[src/rtl/xor_parity_frame_pkg.sv]
// Shared types, constants and the parity reduction helper for the streaming
// parity generator/checker.
package xor_parity_frame_pkg;

   typedef enum logic [1:0] {
      ST_IDLE   = 2'd0,
      ST_ACCUM  = 2'd1,
      ST_RESULT = 2'd2
   } state_t;

   localparam logic MODE_GEN = 1'b0;
   localparam logic MODE_CHK = 1'b1;

   // Widest beat the reduction helper handles; narrower beats are zero-extended,
   // which does not change the XOR result.
   localparam int XR_MAX_W = 256;

   // XOR of the low w bits of v.
   function automatic logic xor_reduce_w(input logic [XR_MAX_W-1:0] v, input int w);
      logic r;
      r = 1'b0;
      for (int i = 0; i < XR_MAX_W; i++) begin
         if (i < w) r = r ^ v[i];
      end
      return r;
   endfunction

endpackage

[src/rtl/xor_parity_frame_xor_reduce.sv]
// Combinational XOR reduction of one WIDTH-bit beat (WIDTH up to XR_MAX_W).
module xor_parity_frame_xor_reduce
   import xor_parity_frame_pkg::*;
#(
   parameter int WIDTH = 8
) (
   input  logic [WIDTH-1:0] data,
   output logic             par
);

   logic [XR_MAX_W-1:0] ext;

   // Zero-extend the beat and fold it down to a single parity bit.
   always_comb begin
      ext              = '0;
      ext[WIDTH-1:0]   = data;
      par              = xor_reduce_w(ext, WIDTH);
   end

endmodule

[src/rtl/xor_parity_frame.sv]
// Streaming frame parity generator/checker: accumulates per-beat parity over a
// frame closed by in_last (or forced closed at MAX_LEN beats) and presents one
// held result per frame.
module xor_parity_frame
   import xor_parity_frame_pkg::*;
#(
   parameter int   WIDTH      = 8,
   parameter int   MAX_LEN    = 16,
   parameter logic ODD_PARITY = 1'b0,
   localparam int  LW         = $clog2(MAX_LEN + 1)
) (
   input  logic             clk,
   input  logic             rst_n,
   input  logic             mode,
   input  logic             in_valid,
   output logic             in_ready,
   input  logic [WIDTH-1:0] in_data,
   input  logic             in_last,
   input  logic             in_par,
   output logic             out_valid,
   input  logic             out_ready,
   output logic             out_par,
   output logic             out_err,
   output logic             out_len_err,
   output logic [LW-1:0]    out_len
);

   state_t          state_reg, state_next;
   logic            acc_reg;
   logic [LW-1:0]   cnt_reg;
   logic            mode_reg;
   logic            par_reg;
   logic            len_err_reg;

   logic            word_par;
   logic            accept;
   logic [LW-1:0]   cnt_next;
   logic            close;
   logic            frame_par;
   logic            in_result;

   xor_parity_frame_xor_reduce #(
      .WIDTH (WIDTH)
   ) u_xor_reduce (
      .data (in_data),
      .par  (word_par)
   );

   // Beat accounting: the first beat of a frame restarts the count at one.
   always_comb begin
      accept   = in_valid & in_ready;
      cnt_next = (state_reg == ST_IDLE) ? LW'(1) : cnt_reg + LW'(1);
      close    = in_last | (cnt_next == LW'(MAX_LEN));
   end

   // State register; reset discards any frame in progress or pending result.
   always_ff @(posedge clk or negedge rst_n) begin
      if (!rst_n) state_reg <= ST_IDLE;
      else        state_reg <= state_next;
   end

   // Next-state: close on in_last or the MAX_LEN-th beat, drain on out_ready.
   always_comb begin
      state_next = state_reg;
      case (state_reg)
         ST_IDLE, ST_ACCUM: begin
            if (accept) state_next = close ? ST_RESULT : ST_ACCUM;
         end
         ST_RESULT: begin
            if (out_ready) state_next = ST_IDLE;
         end
         default: state_next = ST_IDLE;
      endcase
   end

   // Frame datapath: parity accumulator, beat count and sampled mode/parity.
   always_ff @(posedge clk or negedge rst_n) begin
      if (!rst_n) begin
         acc_reg     <= 1'b0;
         cnt_reg     <= '0;
         mode_reg    <= MODE_GEN;
         par_reg     <= 1'b0;
         len_err_reg <= 1'b0;
      end else if (accept) begin
         if (state_reg == ST_IDLE) begin
            acc_reg  <= word_par;
            mode_reg <= mode;
         end else begin
            acc_reg  <= acc_reg ^ word_par;
         end
         cnt_reg <= cnt_next;
         if (close) begin
            par_reg     <= in_par;
            // Closing without in_last can only mean the length limit was hit.
            len_err_reg <= ~in_last;
         end
      end
   end

   // Outputs are decoded from registers only and forced to zero outside RESULT.
   always_comb begin
      in_result   = (state_reg == ST_RESULT);
      frame_par   = acc_reg ^ ODD_PARITY;
      in_ready    = rst_n & ~in_result;
      out_valid   = in_result;
      out_par     = in_result & frame_par;
      out_err     = in_result & (mode_reg == MODE_CHK) & ~len_err_reg & (frame_par != par_reg);
      out_len_err = in_result & len_err_reg;
      out_len     = in_result ? cnt_reg : '0;
   end

endmodule

[config.mk]
export PLATFORM = asap7
export DESIGN_NAME = xor_parity_frame
export DESIGN_NICKNAME = d
export VERILOG_FILES = /design/src/rtl/xor_parity_frame_pkg.sv /design/src/rtl/xor_parity_frame_xor_reduce.sv /design/src/rtl/xor_parity_frame.sv
export SDC_FILE = /design/constraint.sdc
export NUM_CORES = 1
export LEC_CHECK = 0
export BUFFER_PORTS_ARGS = -buffer_cell BUFx2_ASAP7_75t_R
export CAP_MARGIN = 0
export CORE_MARGIN = 1
export CORE_UTILIZATION = 50
export CORNER = TC
export DETAILED_ROUTE_END_ITERATION = 8
export GPL_ROUTABILITY_DRIVEN = 0
export HOLD_SLACK_MARGIN = 2.0
export PLACE_DENSITY = 0.89
export SLEW_MARGIN = 20
export SYNTH_ARGS = -nofsm -noshare
export SYNTH_HDL_FRONTEND = slang
export SYNTH_SLANG_ARGS = --single-unit
export TNS_END_PERCENT = 30
[constraint.sdc]
# times in ps, capacitances in fF
create_clock -name clk -period 430 [get_ports clk]
set_input_delay 86 -clock clk [delete_from_list [all_inputs] [get_ports clk]]
set_output_delay 86 -clock clk [all_outputs]
set_load 1 [all_outputs]
Word-level counts from Yosys, hierarchy flattened
Cells that the tools add are included.
{"block": "totals", "ff_bits": 11, "inputBits": 15, "out_inout_bits": 10, "elab_cells": 44}
{"block": "op_classes", "addsub": 1, "eq_ne": 6, "muxes": 7, "bitwise": 19, "n_reduce_logical": 5}
{"op": "$mux W5", "n": 2}
{"op": "$xor A1 B1 Y1", "n": 8}
{"op": "$and A1 B1 Y1", "n": 7}
{"op": "$mux W2", "n": 3}
{"op": "$reduce_and A2 Y1", "n": 3}
{"op": "$add A5 B1 Y5 const B", "n": 1}
{"op": "$eq A5 B5 Y1 const B", "n": 1}
{"op": "$pmux W2 S2", "n": 1}
{"op": "$not A1 Y1", "n": 3}
{"op": "$eq A2 B1 Y1 const B", "n": 1}
{"op": "$eq A2 B2 Y1 const B", "n": 1}
{"op": "$logic_not A2 Y1", "n": 1}
{"op": "$ne A2 B1 Y1 const B", "n": 1}
{"op": "$ne A2 B2 Y1 const B", "n": 1}
{"op": "$reduce_or A2 Y1", "n": 1}
{"op": "$mux W1", "n": 1}
{"op": "$ne A1 B1 Y1", "n": 1}
{"op": "$or A1 B1 Y1", "n": 1}

Longest topological paths before layout
Gate-level depths: netlist of the first run.
{"block": "depth", "ltp_word": 9, "ltp_mapped": 7, "depth_no_buf": 5}

Cells and area by module
From an unflattened synthesis of the first run, not the netlist that was laid out.
{"block": "unflattened", "hier_cells": 76, "area_unflattened_um2": 10.468}
{"module": "xor_parity_frame", "n_inst": 1, "cells_each": 69, "area_each_um2": 9.287, "seq_area_each_um2": 4.170}
{"module": "xor_parity_frame_xor_reduce", "n_inst": 1, "cells_each": 7, "area_each_um2": 1.181, "seq_area_each_um2": 0.000}

Least setup slack after synthesis of the first run
Ideal clock, no wire load.
{"block": "synth_path", "path_kind": "reg-to-output", "start": "register state_reg[1]", "end": "output out_err", "arrival_ps": 193.5, "required_time_ps": 344.0, "slack_ps": 150.5, "stages_incl_launch_ff": 5, "path_buffers": 0, "cell_sequence": "DFFASRHQNx1 > INVx1 > NAND2x1 > INVx1 > AND4x1"}
{"block": "synth_between", "elab_chain_len": 4}
{"element": "from (decl)", "line_no": "xor_parity_frame.sv:28", "text": "state_t state_reg, state_next;"}
{"element": "from (signal assigned)", "line_no": "xor_parity_frame.sv:59", "text": "else state_reg <= state_next;"}
{"element": "$eq A2 B2 Y1", "line_no": "xor_parity_frame.sv:102", "text": "in_result = (state_reg == ST_RESULT);"}
{"element": "net out_valid", "line_no": "xor_parity_frame.sv:20", "text": "output logic out_valid,"}
{"element": "$and A1 B1 Y1 (3 in a row)", "line_no": "xor_parity_frame.sv:107", "text": "out_err = in_result & (mode_reg == MODE_CHK) & ~len_err_reg & (frame_par != par_reg);"}
{"element": "to (decl)", "line_no": "xor_parity_frame.sv:23", "text": "output logic out_err,"}
The timed path passes the listed nets, and every way through them passes these cells.

Final worst setup path of the first run
{"block": "layout_path", "start": "register state_reg[1]", "end": "output out_err"}
{"block": "layout_between", "elab_chain_len": 4}
{"element": "$eq A2 B2 Y1", "line_no": "xor_parity_frame.sv:102"}
{"element": "$and A1 B1 Y1 (3 in a row)", "line_no": "xor_parity_frame.sv:107"}
No other way between the ends.

==> results of run 1 <==
==> cells in the final DEF, fill, tap and decap left out <==
cell,Yosys,routed
OR2x4_ASAP7_75t_R,1,1
OR4x1_ASAP7_75t_R,1,1
AO21x2_ASAP7_75t_R,1,1
AND2x2_ASAP7_75t_R,1,1
OAI22x1_ASAP7_75t_R,1,1
BUFx2_ASAP7_75t_R,1,28
TIEHIx1_ASAP7_75t_R,1,11
INVx1_ASAP7_75t_R,9,9
NOR2x1_ASAP7_75t_R,5,5
OAI21x1_ASAP7_75t_R,2,2
AO211x2_ASAP7_75t_R,1,1
NAND2x1_ASAP7_75t_R,7,7
AO21x1_ASAP7_75t_R,4,4
AND3x1_ASAP7_75t_R,4,4
AND4x1_ASAP7_75t_R,2,2
OA211x2_ASAP7_75t_R,3,3
DFFASRHQNx1_ASAP7_75t_R,11,11
XOR2x2_ASAP7_75t_R,2,2
AOI22x1_ASAP7_75t_R,2,2
OA21x2_ASAP7_75t_R,3,3
XNOR2x2_ASAP7_75t_R,6,6
OR2x2_ASAP7_75t_R,1,1
OR3x1_ASAP7_75t_R,4,4
==> worst paths after layout <==
check | start | to | slack, ps | cells after the start
max | state_reg[1]$_DFFE_PN0P_ | out_err | 75 | 5
min | rst_n | acc_reg$_DFFE_PN0P_ | 43 | 1
max reg2reg | cnt_reg[0]$_DFFE_PN0P_ | par_reg$_DFFE_PN0P_ | 174 | 5
min reg2reg | len_err_reg$_DFFE_PN0P_ | len_err_reg$_DFFE_PN0P_ | 65 | 1
max in group asynchronous | rst_n | cnt_reg[0]$_DFFE_PN0P_ | 367 | 1
min in group clk | out_ready | state_reg[1]$_DFFE_PN0P_ | 53 | 2
==> cells by family after synthesis <==
family,after synthesis
AND/OR/NAND/NOR,26
AO/OA/AOI/OAI,17
buffers and inverters,12
flip-flops,11
XOR/XNOR,8
other,1
==> power breakdown <==
group | switching, W | total (W) | internal, W | leakage, nW
sequential | 0.0000130 | 0.0000529 | 0.0000399 | 1.84
combinational | 0.0000196 | 0.0000458 | 0.0000261 | 6.96
clock | 0.00000985 | 0.0000193 | 0.00000941 | 0.273
total | 0.0000424 | 0.000118 | 0.0000755 | 9.08
==> Yosys cell counts (all sizes together) <==
cell / number / area share [%]
AO211: 1 / 2.2
OA211: 3 / 3.3
OR3: 4 / 3.3
AND3: 4 / 3.3
OAI21: 2 / 2.2
NOR2: 5 / 4.1
OAI22: 1 / 1.4
BUF: 3 / 3.4
AOI22: 2 / 2.7
XNOR2: 6 / 9.1
OA21: 3 / 2.9
NAND2: 7 / 5.8
INV: 9 / 3.7
XOR2: 2 / 3.0
OR4: 1 / 0.96
AO21: 5 / 4.3
TIEHI: 1 / 0.41
OR2: 2 / 1.9
AND2: 1 / 0.82
AND4: 2 / 1.9
DFFASRHQN: 11 / 39
==> area by class of cell <==
type	count	area [um2]	area share, %
clock buffers	4	0.292	2.13
tie cells	11	0.481	3.52
repair buffers	24	1.75	12.8
inverters	9	0.394	2.88
flip-flops and latches	11	4.17	30.5
well taps	32	0.933	6.83
multi-input cells	51	5.64	41.3
==> metrics by stage <==
stage	cells	setup WS (ps)	utilization, %	cell area, um2
2_1_floorplan	85	150	-	11.1
3_3_place_gp	138	130	68.2	13.4
3_5_place_dp	138	122	68.2	13.4
4_1_cts	142	74.3	69.7	13.7
5_1_grt	142	63.1	69.7	13.7
6_report	142	75.3	69.7	13.7
==> routing by layer <==
metal	share of wire [%]	GRT usage (%)	vias to the layer above
M1	-	-	308
M2	30	10.2	399
M3	49	13.2	55
M4	15	3.33	10
M5	6.0	4.12	0
M6	0	0	0
M7	0	0	-
==> results.cfg, run 1 <==
[clock_network]
clkSinkCount = 11
post_cts_resize_count = 0
buffers_from_clock_root_to_sink_at_most = 2
cts-htree-levels = 1
clk_pin_slew_worst_paths_ps = 21
cts_setup_buffers = 0
cts_buffers = 3
clkLatencyLatePin_ps = 40
post_cts_hold_buffers = 0
cts.root.buffer_cell = BUFx2_ASAP7_75t_R
tritoncts = done

[setup_path]
worstSetupEndpointType = output pin
critPathMostFrequentCell = INVx1_ASAP7_75t_R
path_buf_inv = 3
worst_endpoint_data_arrival_time_ps = 269
crit_required_ps = 344
critPathLaunchType = register
critPathTopFamily = buffers and inverters
critPathSlowestCell = DFFASRHQNx1_ASAP7_75t_R
timing.critical_path.slowest_cell_delay_ps = 75
worst-setup-path-type = reg2out
critical_path_peak_fanout = 8
worstPathCellList = INVx1 > NAND2x1 > INVx1 > AND4x1 > BUFx2

[synthesis]
simple_gate_fraction_of_synth_area_pct = 22.1
yosys.area_share.adder_pct = 0
synthDistinctLibCells = 24
main_combinational_cell_family_by_area_after_synthesis = simple AND/OR/NAND/NOR gates
xor_and_xnor_fraction_of_the_mapped_netlist_area_pct = 12.1
avgSynthCellArea_um2 = 0.142
netlist_area_um2 = 10.6
synth_compound_area_share_pct = 19.0
synth.yosys.seq_area_share_pct = 39.3
syn-instance-count = 75
ys_seq_elements = 11
number_of_warnings_issued_by_yosys = 1

[detailed_routing]
wl_um = 199
drt-vias-per-instance = 5.44
routed_wire_length_per_instance_um = 1.40
dr_total_vias = 772
detailroute.wirelength.m4_um = 29
detailroute.wirelength.m3_um = 98
postRouteAntennaNets = 0
detail_route.drc_violations = 0
wl_m2_um = 59
detail_route.first_pass.iterations = 3
initial_drt_markers = 10

[timing]
slew_headroom_pct = 73.2
period_minus_slack_ps = 355
worst-slew-pin-transition_ps = 85.7
fin_hold_ws_ps = 43.3
setup_viol_count_final = 0
max_slew_violation_total_from_the_final_report = 0
finalCritPeriodShare_pct = 82.5
hold_viol = 0
finalSetupTns_ps = 0
grt_setup_unrepaired = no
finalClockSkew_ps = 2.86
max_freq_ghz = 2.82

[global_routing]
grt_pass1_wl_um = 331
grt_max_degree = 15
grt_pass1_vias = 787
grt_usage_pct = 6.30
gr_overflow_total = 0

[floorplan]
chipWidth_um = 6.61
die_h_um = 6.61
rows = 16
ios = 25
floorplan.initialDensity_pct = 54.2
core_um2 = 19.6
dieArea_um2 = 43.7

[placement]
place.port_buffers = 24
dpl.hpwl_um = 167

[outcome]
run_status = complete, no violations

[layout]
count_of_filler_cells_inserted_in_the_layout = 117
fin_nets = 126
layout_cell_share_with_drive_strength_beyond_1_pct = 42.7
largest_reg_flops = 5
insertedDiodeCount = 0
layout-area-overhead-vs-synth_pct = 28.7

[job]
drv_cap = 0

[pwr]
leakage_nw = 9.08
cellPowerDensity_nw_per_um2 = 8630
irDropWorstVdd_mv = 4.21
p_total_w = 0.000118

[hold_path]
timing.hold.worst.class = in2async
Note: power is estimated with default switching activity, not from simulation.
==> run 2: changes to the inputs <==
--- a/config.mk
+++ b/config.mk
@@ -8,12 +8,12 @@
 export BUFFER_PORTS_ARGS = -buffer_cell BUFx2_ASAP7_75t_R
 export CAP_MARGIN = 0
 export CORE_MARGIN = 1
-export CORE_UTILIZATION = 50
+export CORE_UTILIZATION = 46
 export CORNER = TC
 export DETAILED_ROUTE_END_ITERATION = 8
 export GPL_ROUTABILITY_DRIVEN = 0
 export HOLD_SLACK_MARGIN = 2.0
-export PLACE_DENSITY = 0.89
+export PLACE_DENSITY = 0.87
 export SLEW_MARGIN = 20
 export SYNTH_ARGS = -nofsm -noshare
 export SYNTH_HDL_FRONTEND = slang
==> constraint.sdc (replaced) <==
# times in ps, capacitances in fF
create_clock -name clk -period 300 [get_ports clk]
set_input_delay 60 -clock clk [delete_from_list [all_inputs] [get_ports clk]]
set_output_delay 60 -clock clk [all_outputs]
set_load 1 [all_outputs]
==> run 2 against run 1 <==
  * Via count increased by 2.5%
  * Clock-buffer cell count unchanged
  * Critical path depth unchanged
  * Core utilization decreased by 4.9 points
  * Sequential power increased by 35%
  * Final area increased by 3.4%
  * Wire length decreased by 0.50%
  * Global-route usage decreased by 0.17 points
  * Worst setup slack got worse by 60 ps
  * Combinational power increased by 62%
  * Clock power increased by 48%
  * Final cell count increased by 4.2%
  * Critical endpoint unchanged
  * Largest cell class unchanged
  * Largest power group is now combinational logic
==> results.cfg, run 2 (same netlist as run 1, synthesis figures left out) <==
[outcome]
run_status = complete, no violations

[timing]
max_slew_violation_total_from_the_final_report = 0
finalSetupTns_ps = 0
grt_setup_unrepaired = no
finalClockSkew_ps = 2.27
setup_viol_count_final = 0
hold_viol = 0
finalCritPeriodShare_pct = 94.8
period_minus_slack_ps = 285
slew_headroom_pct = 82.1
max_freq_ghz = 3.51
worst-slew-pin-transition_ps = 57.2

[clock_network]
tritoncts = done
cts.root.buffer_cell = BUFx2_ASAP7_75t_R
cts-htree-levels = 1
clkSinkCount = 11
clk_pin_slew_worst_paths_ps = 21
cts_buffers = 3
clkLatencyLatePin_ps = 40
buffers_from_clock_root_to_sink_at_most = 2
post_cts_hold_buffers = 0

[detailed_routing]
detail_route.drc_violations = 0
detail_route.first_pass.iterations = 2
drt-vias-per-instance = 5.34
dr_total_vias = 791
routed_wire_length_per_instance_um = 1.34
initial_drt_markers = 16
wl_um = 198
postRouteAntennaNets = 0

[placement]
dpl.hpwl_um = 167
place.port_buffers = 24
post_dp_cell_area_um2 = 13.7

[global_routing]
grt_pass1_vias = 809
grt_max_degree = 15
gr_overflow_total = 0
grt_pass1_wl_um = 342
grt_usage_pct = 6.12

[pwr]
irDropWorstVdd_mv = 3.77
leakage_nw = 9.69
cellPowerDensity_nw_per_um2 = 12300

[layout]
largest_reg_flops = 5
fin_nets = 130
layout-area-overhead-vs-synth_pct = 33.1
layout_cell_share_with_drive_strength_beyond_1_pct = 45.6
count_of_filler_cells_inserted_in_the_layout = 131
layout.cells.most_common_list = BUFx2_ASAP7_75t_R, DFFASRHQNx1_ASAP7_75t_R, TIEHIx1_ASAP7_75t_R
mostFrequentLayoutCell = BUFx2_ASAP7_75t_R
insertedDiodeCount = 0
finalInstanceArea_um2 = 14.1

[setup_path]
rr_worst_depth = 5
critical_path_peak_fanout = 8
critPathLaunchType = register
crit_required_ps = 240
worst_endpoint_data_arrival_time_ps = 225
worst-setup-path-type = reg2out
worstSetupEndpointType = output pin

[floorplan]
rows = 17
ios = 25
chipWidth_um = 6.80
floorplan.initialDensity_pct = 48.7
dieArea_um2 = 46.3
die_h_um = 6.80
core_um2 = 21.8

[job]
drv_cap = 0

[hold_path]
timing.hold.worst.class = in2async
[run 2: cell types whose count changed in the layout (fill, tap and decap cells not counted)]
cell / change
BUFx3_ASAP7_75t_R: +4
NAND2x1_ASAP7_75t_R: -1
NAND2x2_ASAP7_75t_R: +1
[run 2: path summary, 6_finish.rpt]
kind | to | start | slack, ps
max in group asynchronous | mode_reg$_DFFE_PN0P_ | rst_n | 264
min in group clk | state_reg[1]$_DFFE_PN0P_ | out_ready | 26
worst max-delay path | out_err | state_reg[1]$_DFFE_PN0P_ | 15
worst max register to register | par_reg$_DFFE_PN0P_ | cnt_reg[1]$_DFFE_PN0P_ | 55
worst min register to register | cnt_reg[3]$_DFFE_PN0P_ | cnt_reg[3]$_DFFE_PN0P_ | 66
worst min-delay path | cnt_reg[0]$_DFFE_PN0P_ | rst_n | 18
[run 2: cell type report]
class / instances / area, um2 / area share [%]
Clock buffer: 4 / 0.292 / 2.06
Inverter: 9 / 0.394 / 2.79
Multi-Input combinational cell: 51 / 5.70 / 40.4
Sequential cell: 11 / 4.17 / 29.5
Tap cell: 34 / 0.991 / 7.02
Tie cell: 11 / 0.481 / 3.41
Timing Repair Buffer: 28 / 2.10 / 14.9
[run 2: stage by stage]
step | setup WS, ps | cells | util (%) | hold slack, ps | total power, W
final | 15.5 | 148 | 64.8 | 18.1 | 0.000174
after global routing | 6.58 | 148 | 64.8 | 18.0 | 0.000181
after CTS | 16.9 | 148 | 64.8 | 18.6 | 0.000175
after detailed placement | 35.3 | 143 | 62.8 | 66.8 | 0.000146
after global placement | 43.1 | 143 | 62.8 | 66.2 | 0.000144
after floorplan | 46.5 | 85 | - | 38.8 | 0.000135
[run 2: critical path, stage by stage, from the launching register on]
cell and delay (ps):
DFFASRHQNx1_ASAP7_75t_R 63, INVx1_ASAP7_75t_R 23, NAND2x2_ASAP7_75t_R 24, INVx1_ASAP7_75t_R 20
AND4x1_ASAP7_75t_R 32, BUFx2_ASAP7_75t_R 20
[run 2: repair_timing]
action | 4_1_cts | 5_1_grt
resized for setup | 1 | 0
setup endpoints to repair | 1 | 0
setup buffers | 1 | 0
[run 2: metal layers]
layer | GRT usage [%] | routed length, um | vias to the layer above
M3 | 12.4 | 95 | 49
M7 | 0 | 0 | -
M6 | 0 | 0 | 0
M2 | 11.1 | 64 | 418
M4 | 4.67 | 32 | 8
M5 | 1.95 | 7 | 0
M1 | - | - | 316
[run 2: power by group]
group	internal (W)	switching (W)
combinational	0.0000411	0.0000331
clock	0.0000135	0.0000150
sequential	0.0000572	0.0000144
==> run 3: changes to the inputs <==
--- a/config.mk
+++ b/config.mk
@@ -8,12 +8,12 @@
 export BUFFER_PORTS_ARGS = -buffer_cell BUFx2_ASAP7_75t_R
 export CAP_MARGIN = 0
 export CORE_MARGIN = 1
-export CORE_UTILIZATION = 46
+export CORE_UTILIZATION = 50
 export CORNER = TC
 export DETAILED_ROUTE_END_ITERATION = 8
 export GPL_ROUTABILITY_DRIVEN = 0
 export HOLD_SLACK_MARGIN = 2.0
-export PLACE_DENSITY = 0.87
+export PLACE_DENSITY = 0.89
 export SLEW_MARGIN = 20
 export SYNTH_ARGS = -nofsm -noshare
 export SYNTH_HDL_FRONTEND = slang
==> constraint.sdc (replaced) <==
# times in ps, capacitances in fF
create_clock -name clk -period 295 [get_ports clk]
set_input_delay 59 -clock clk [delete_from_list [all_inputs] [get_ports clk]]
set_output_delay 59 -clock clk [all_outputs]
set_load 1 [all_outputs]
==> run 3 against run 2 <==
  * Wire length rose by 3.5%
  * Core utilization rose by 7.1 points
  * Hold slack got worse by 9.3 ps
==> results.cfg, run 3 (same netlist as run 1, synthesis figures left out) <==
[detailed_routing]
drt-vias-per-instance = 5.68
dr_total_vias = 830
wl_m2_um = 57
wl_um = 205
detail_route.drc_violations = 0
routed_wire_length_per_instance_um = 1.40
highest_layer = M5
postRouteAntennaNets = 0
detailroute.wirelength.m4_um = 33
initial_drt_markers = 10
detailroute.wirelength.m3_um = 102
detail_route.first_pass.iterations = 2

[floorplan]
floorplan.initialDensity_pct = 54.2
die_h_um = 6.61
core_um2 = 19.6
rows = 16
ios = 25
dieArea_um2 = 43.7
chipWidth_um = 6.61

[timing]
setup_viol_count_final = 0
worst-slew-pin-transition_ps = 54.4
finalSetupTns_ps = 0
max_slew_violation_total_from_the_final_report = 0
grt_setup_unrepaired = no
slew_headroom_pct = 83.0
period_minus_slack_ps = 284
max_freq_ghz = 3.52
hold_viol = 0
finalCritPeriodShare_pct = 96.4
finalClockSkew_ps = 2.81
fin_hold_ws_ps = 8.79

[outcome]
run_status = complete, no violations

[global_routing]
grt_max_degree = 10
grt_usage_pct = 6.59
grt_pass1_vias = 850
grt_pass1_wl_um = 350
gr_overflow_total = 0

[placement]
dp_cells = 142
place.port_buffers = 24
dpl.hpwl_um = 169

[pwr]
cellPowerDensity_nw_per_um2 = 12600
leakage_nw = 9.68
irDropWorstVdd_mv = 5.02

[job]
drv_cap = 0

[setup_path]
worst_endpoint_data_arrival_time_ps = 225
r2r_slack_ps = 47
worstSetupEndpointType = output pin
critPathLaunchType = register
r2r-start = cnt_reg[1]$_DFFE_PN0P_
rr_worst_depth = 5
critical_path_peak_fanout = 8
critical_path.reg2reg.endpoint = par_reg$_DFFE_PN0P_
crit_required_ps = 236
worst-setup-path-type = reg2out

[clock_network]
cts_setup_buffers = 0
cts_buffers = 3
buffers_from_clock_root_to_sink_at_most = 2
clkSinkCount = 11
clk_pin_slew_worst_paths_ps = 22
tritoncts = done
cts-htree-levels = 1
cts.root.buffer_cell = BUFx2_ASAP7_75t_R
post_cts_hold_buffers = 0
clkLatencyLatePin_ps = 41

[hold_path]
timing.hold.worst.class = in2async

[layout]
layout_cell_share_with_drive_strength_beyond_1_pct = 46.5
fin_nets = 130
largest_reg_flops = 5
mostFrequentLayoutCell = BUFx2_ASAP7_75t_R
insertedDiodeCount = 0
layout.cells.non_filler = 146
finish.utilization_pct = 71.9
layout-area-overhead-vs-synth_pct = 32.7
layout.cells.most_common_list = BUFx2_ASAP7_75t_R, DFFASRHQNx1_ASAP7_75t_R, TIEHIx1_ASAP7_75t_R
[run 3: cell count changes in the layout (fill, tap and decap cells not counted)]
cell / previous run / this run
INVx2_ASAP7_75t_R: 0 / 1
INVx1_ASAP7_75t_R: 9 / 8
[run 3: power by group]
group	switching, W	leakage [nW]	total [W]	internal, W
sequential	0.0000148	1.84	0.0000729	0.0000582
combinational	0.0000341	7.56	0.0000757	0.0000416
clock	0.0000152	0.273	0.0000289	0.0000137
total	0.0000640	9.68	0.000177	0.000113
[run 3: how the worst max path moves through the flow]
| stage | start | endpoint | slack [ps] | cells past startpoint |
|---|---|---|---|---|
| 2_1_floorplan | state_reg[1]$_DFFE_PN0P_ | out_err | 42 | 4 |
| 3_3_place_gp | state_reg[1]$_DFFE_PN0P_ | out_err | 41 | 5 |
| 3_5_place_dp | state_reg[1]$_DFFE_PN0P_ | out_err | 37 | 5 |
| 4_1_cts | state_reg[1]$_DFFE_PN0P_ | out_err | 2 | 5 |
| 5_1_grt | state_reg[1]$_DFFE_PN0P_ | out_err | 4 | 5 |
| 6_report | state_reg[1]$_DFFE_PN0P_ | out_err | 11 | 5 |
[run 3: worst max-delay path: stages (launching register included)]
cell	delay (ps)
DFFASRHQNx1_ASAP7_75t_R	67
INVx2_ASAP7_75t_R	25
NAND2x2_ASAP7_75t_R	24
INVx1_ASAP7_75t_R	18
AND4x1_ASAP7_75t_R	31
BUFx2_ASAP7_75t_R	20
[run 3: per-stage QoR]
step	total power [W]	cell area [um2]	setup slack, ps
finish	0.000177	14.1	10.6
global route	0.000184	14.1	4.09
detailed placement	0.000149	13.7	37.2
CTS	0.000177	14.1	2.16
floorplan	0.000137	11.1	42.5
global placement	0.000147	13.7	41.0
[run 3: cell type report]
class	instances	area, um2
Tap cell	32	0.933
Multi-Input combinational cell	51	5.70
Clock buffer	4	0.292
Tie cell	11	0.481
Inverter	9	0.408
Timing Repair Buffer	28	2.10
Sequential cell	11	4.17
Fill cell	113	5.51
[run 3: metal layers]
metal | GRT usage, % | vias to the layer above
M7 | 0 | -
M3 | 14.2 | 60
M5 | 3.92 | 0
M2 | 10.3 | 444
M4 | 3.82 | 10
M1 | - | 316
M6 | 0 | 0
[run 3: timing repair]
action                     4_1_cts  5_1_grt
setup endpoints to repair        1        1
gates cloned                     0        0
resized for setup                1        1
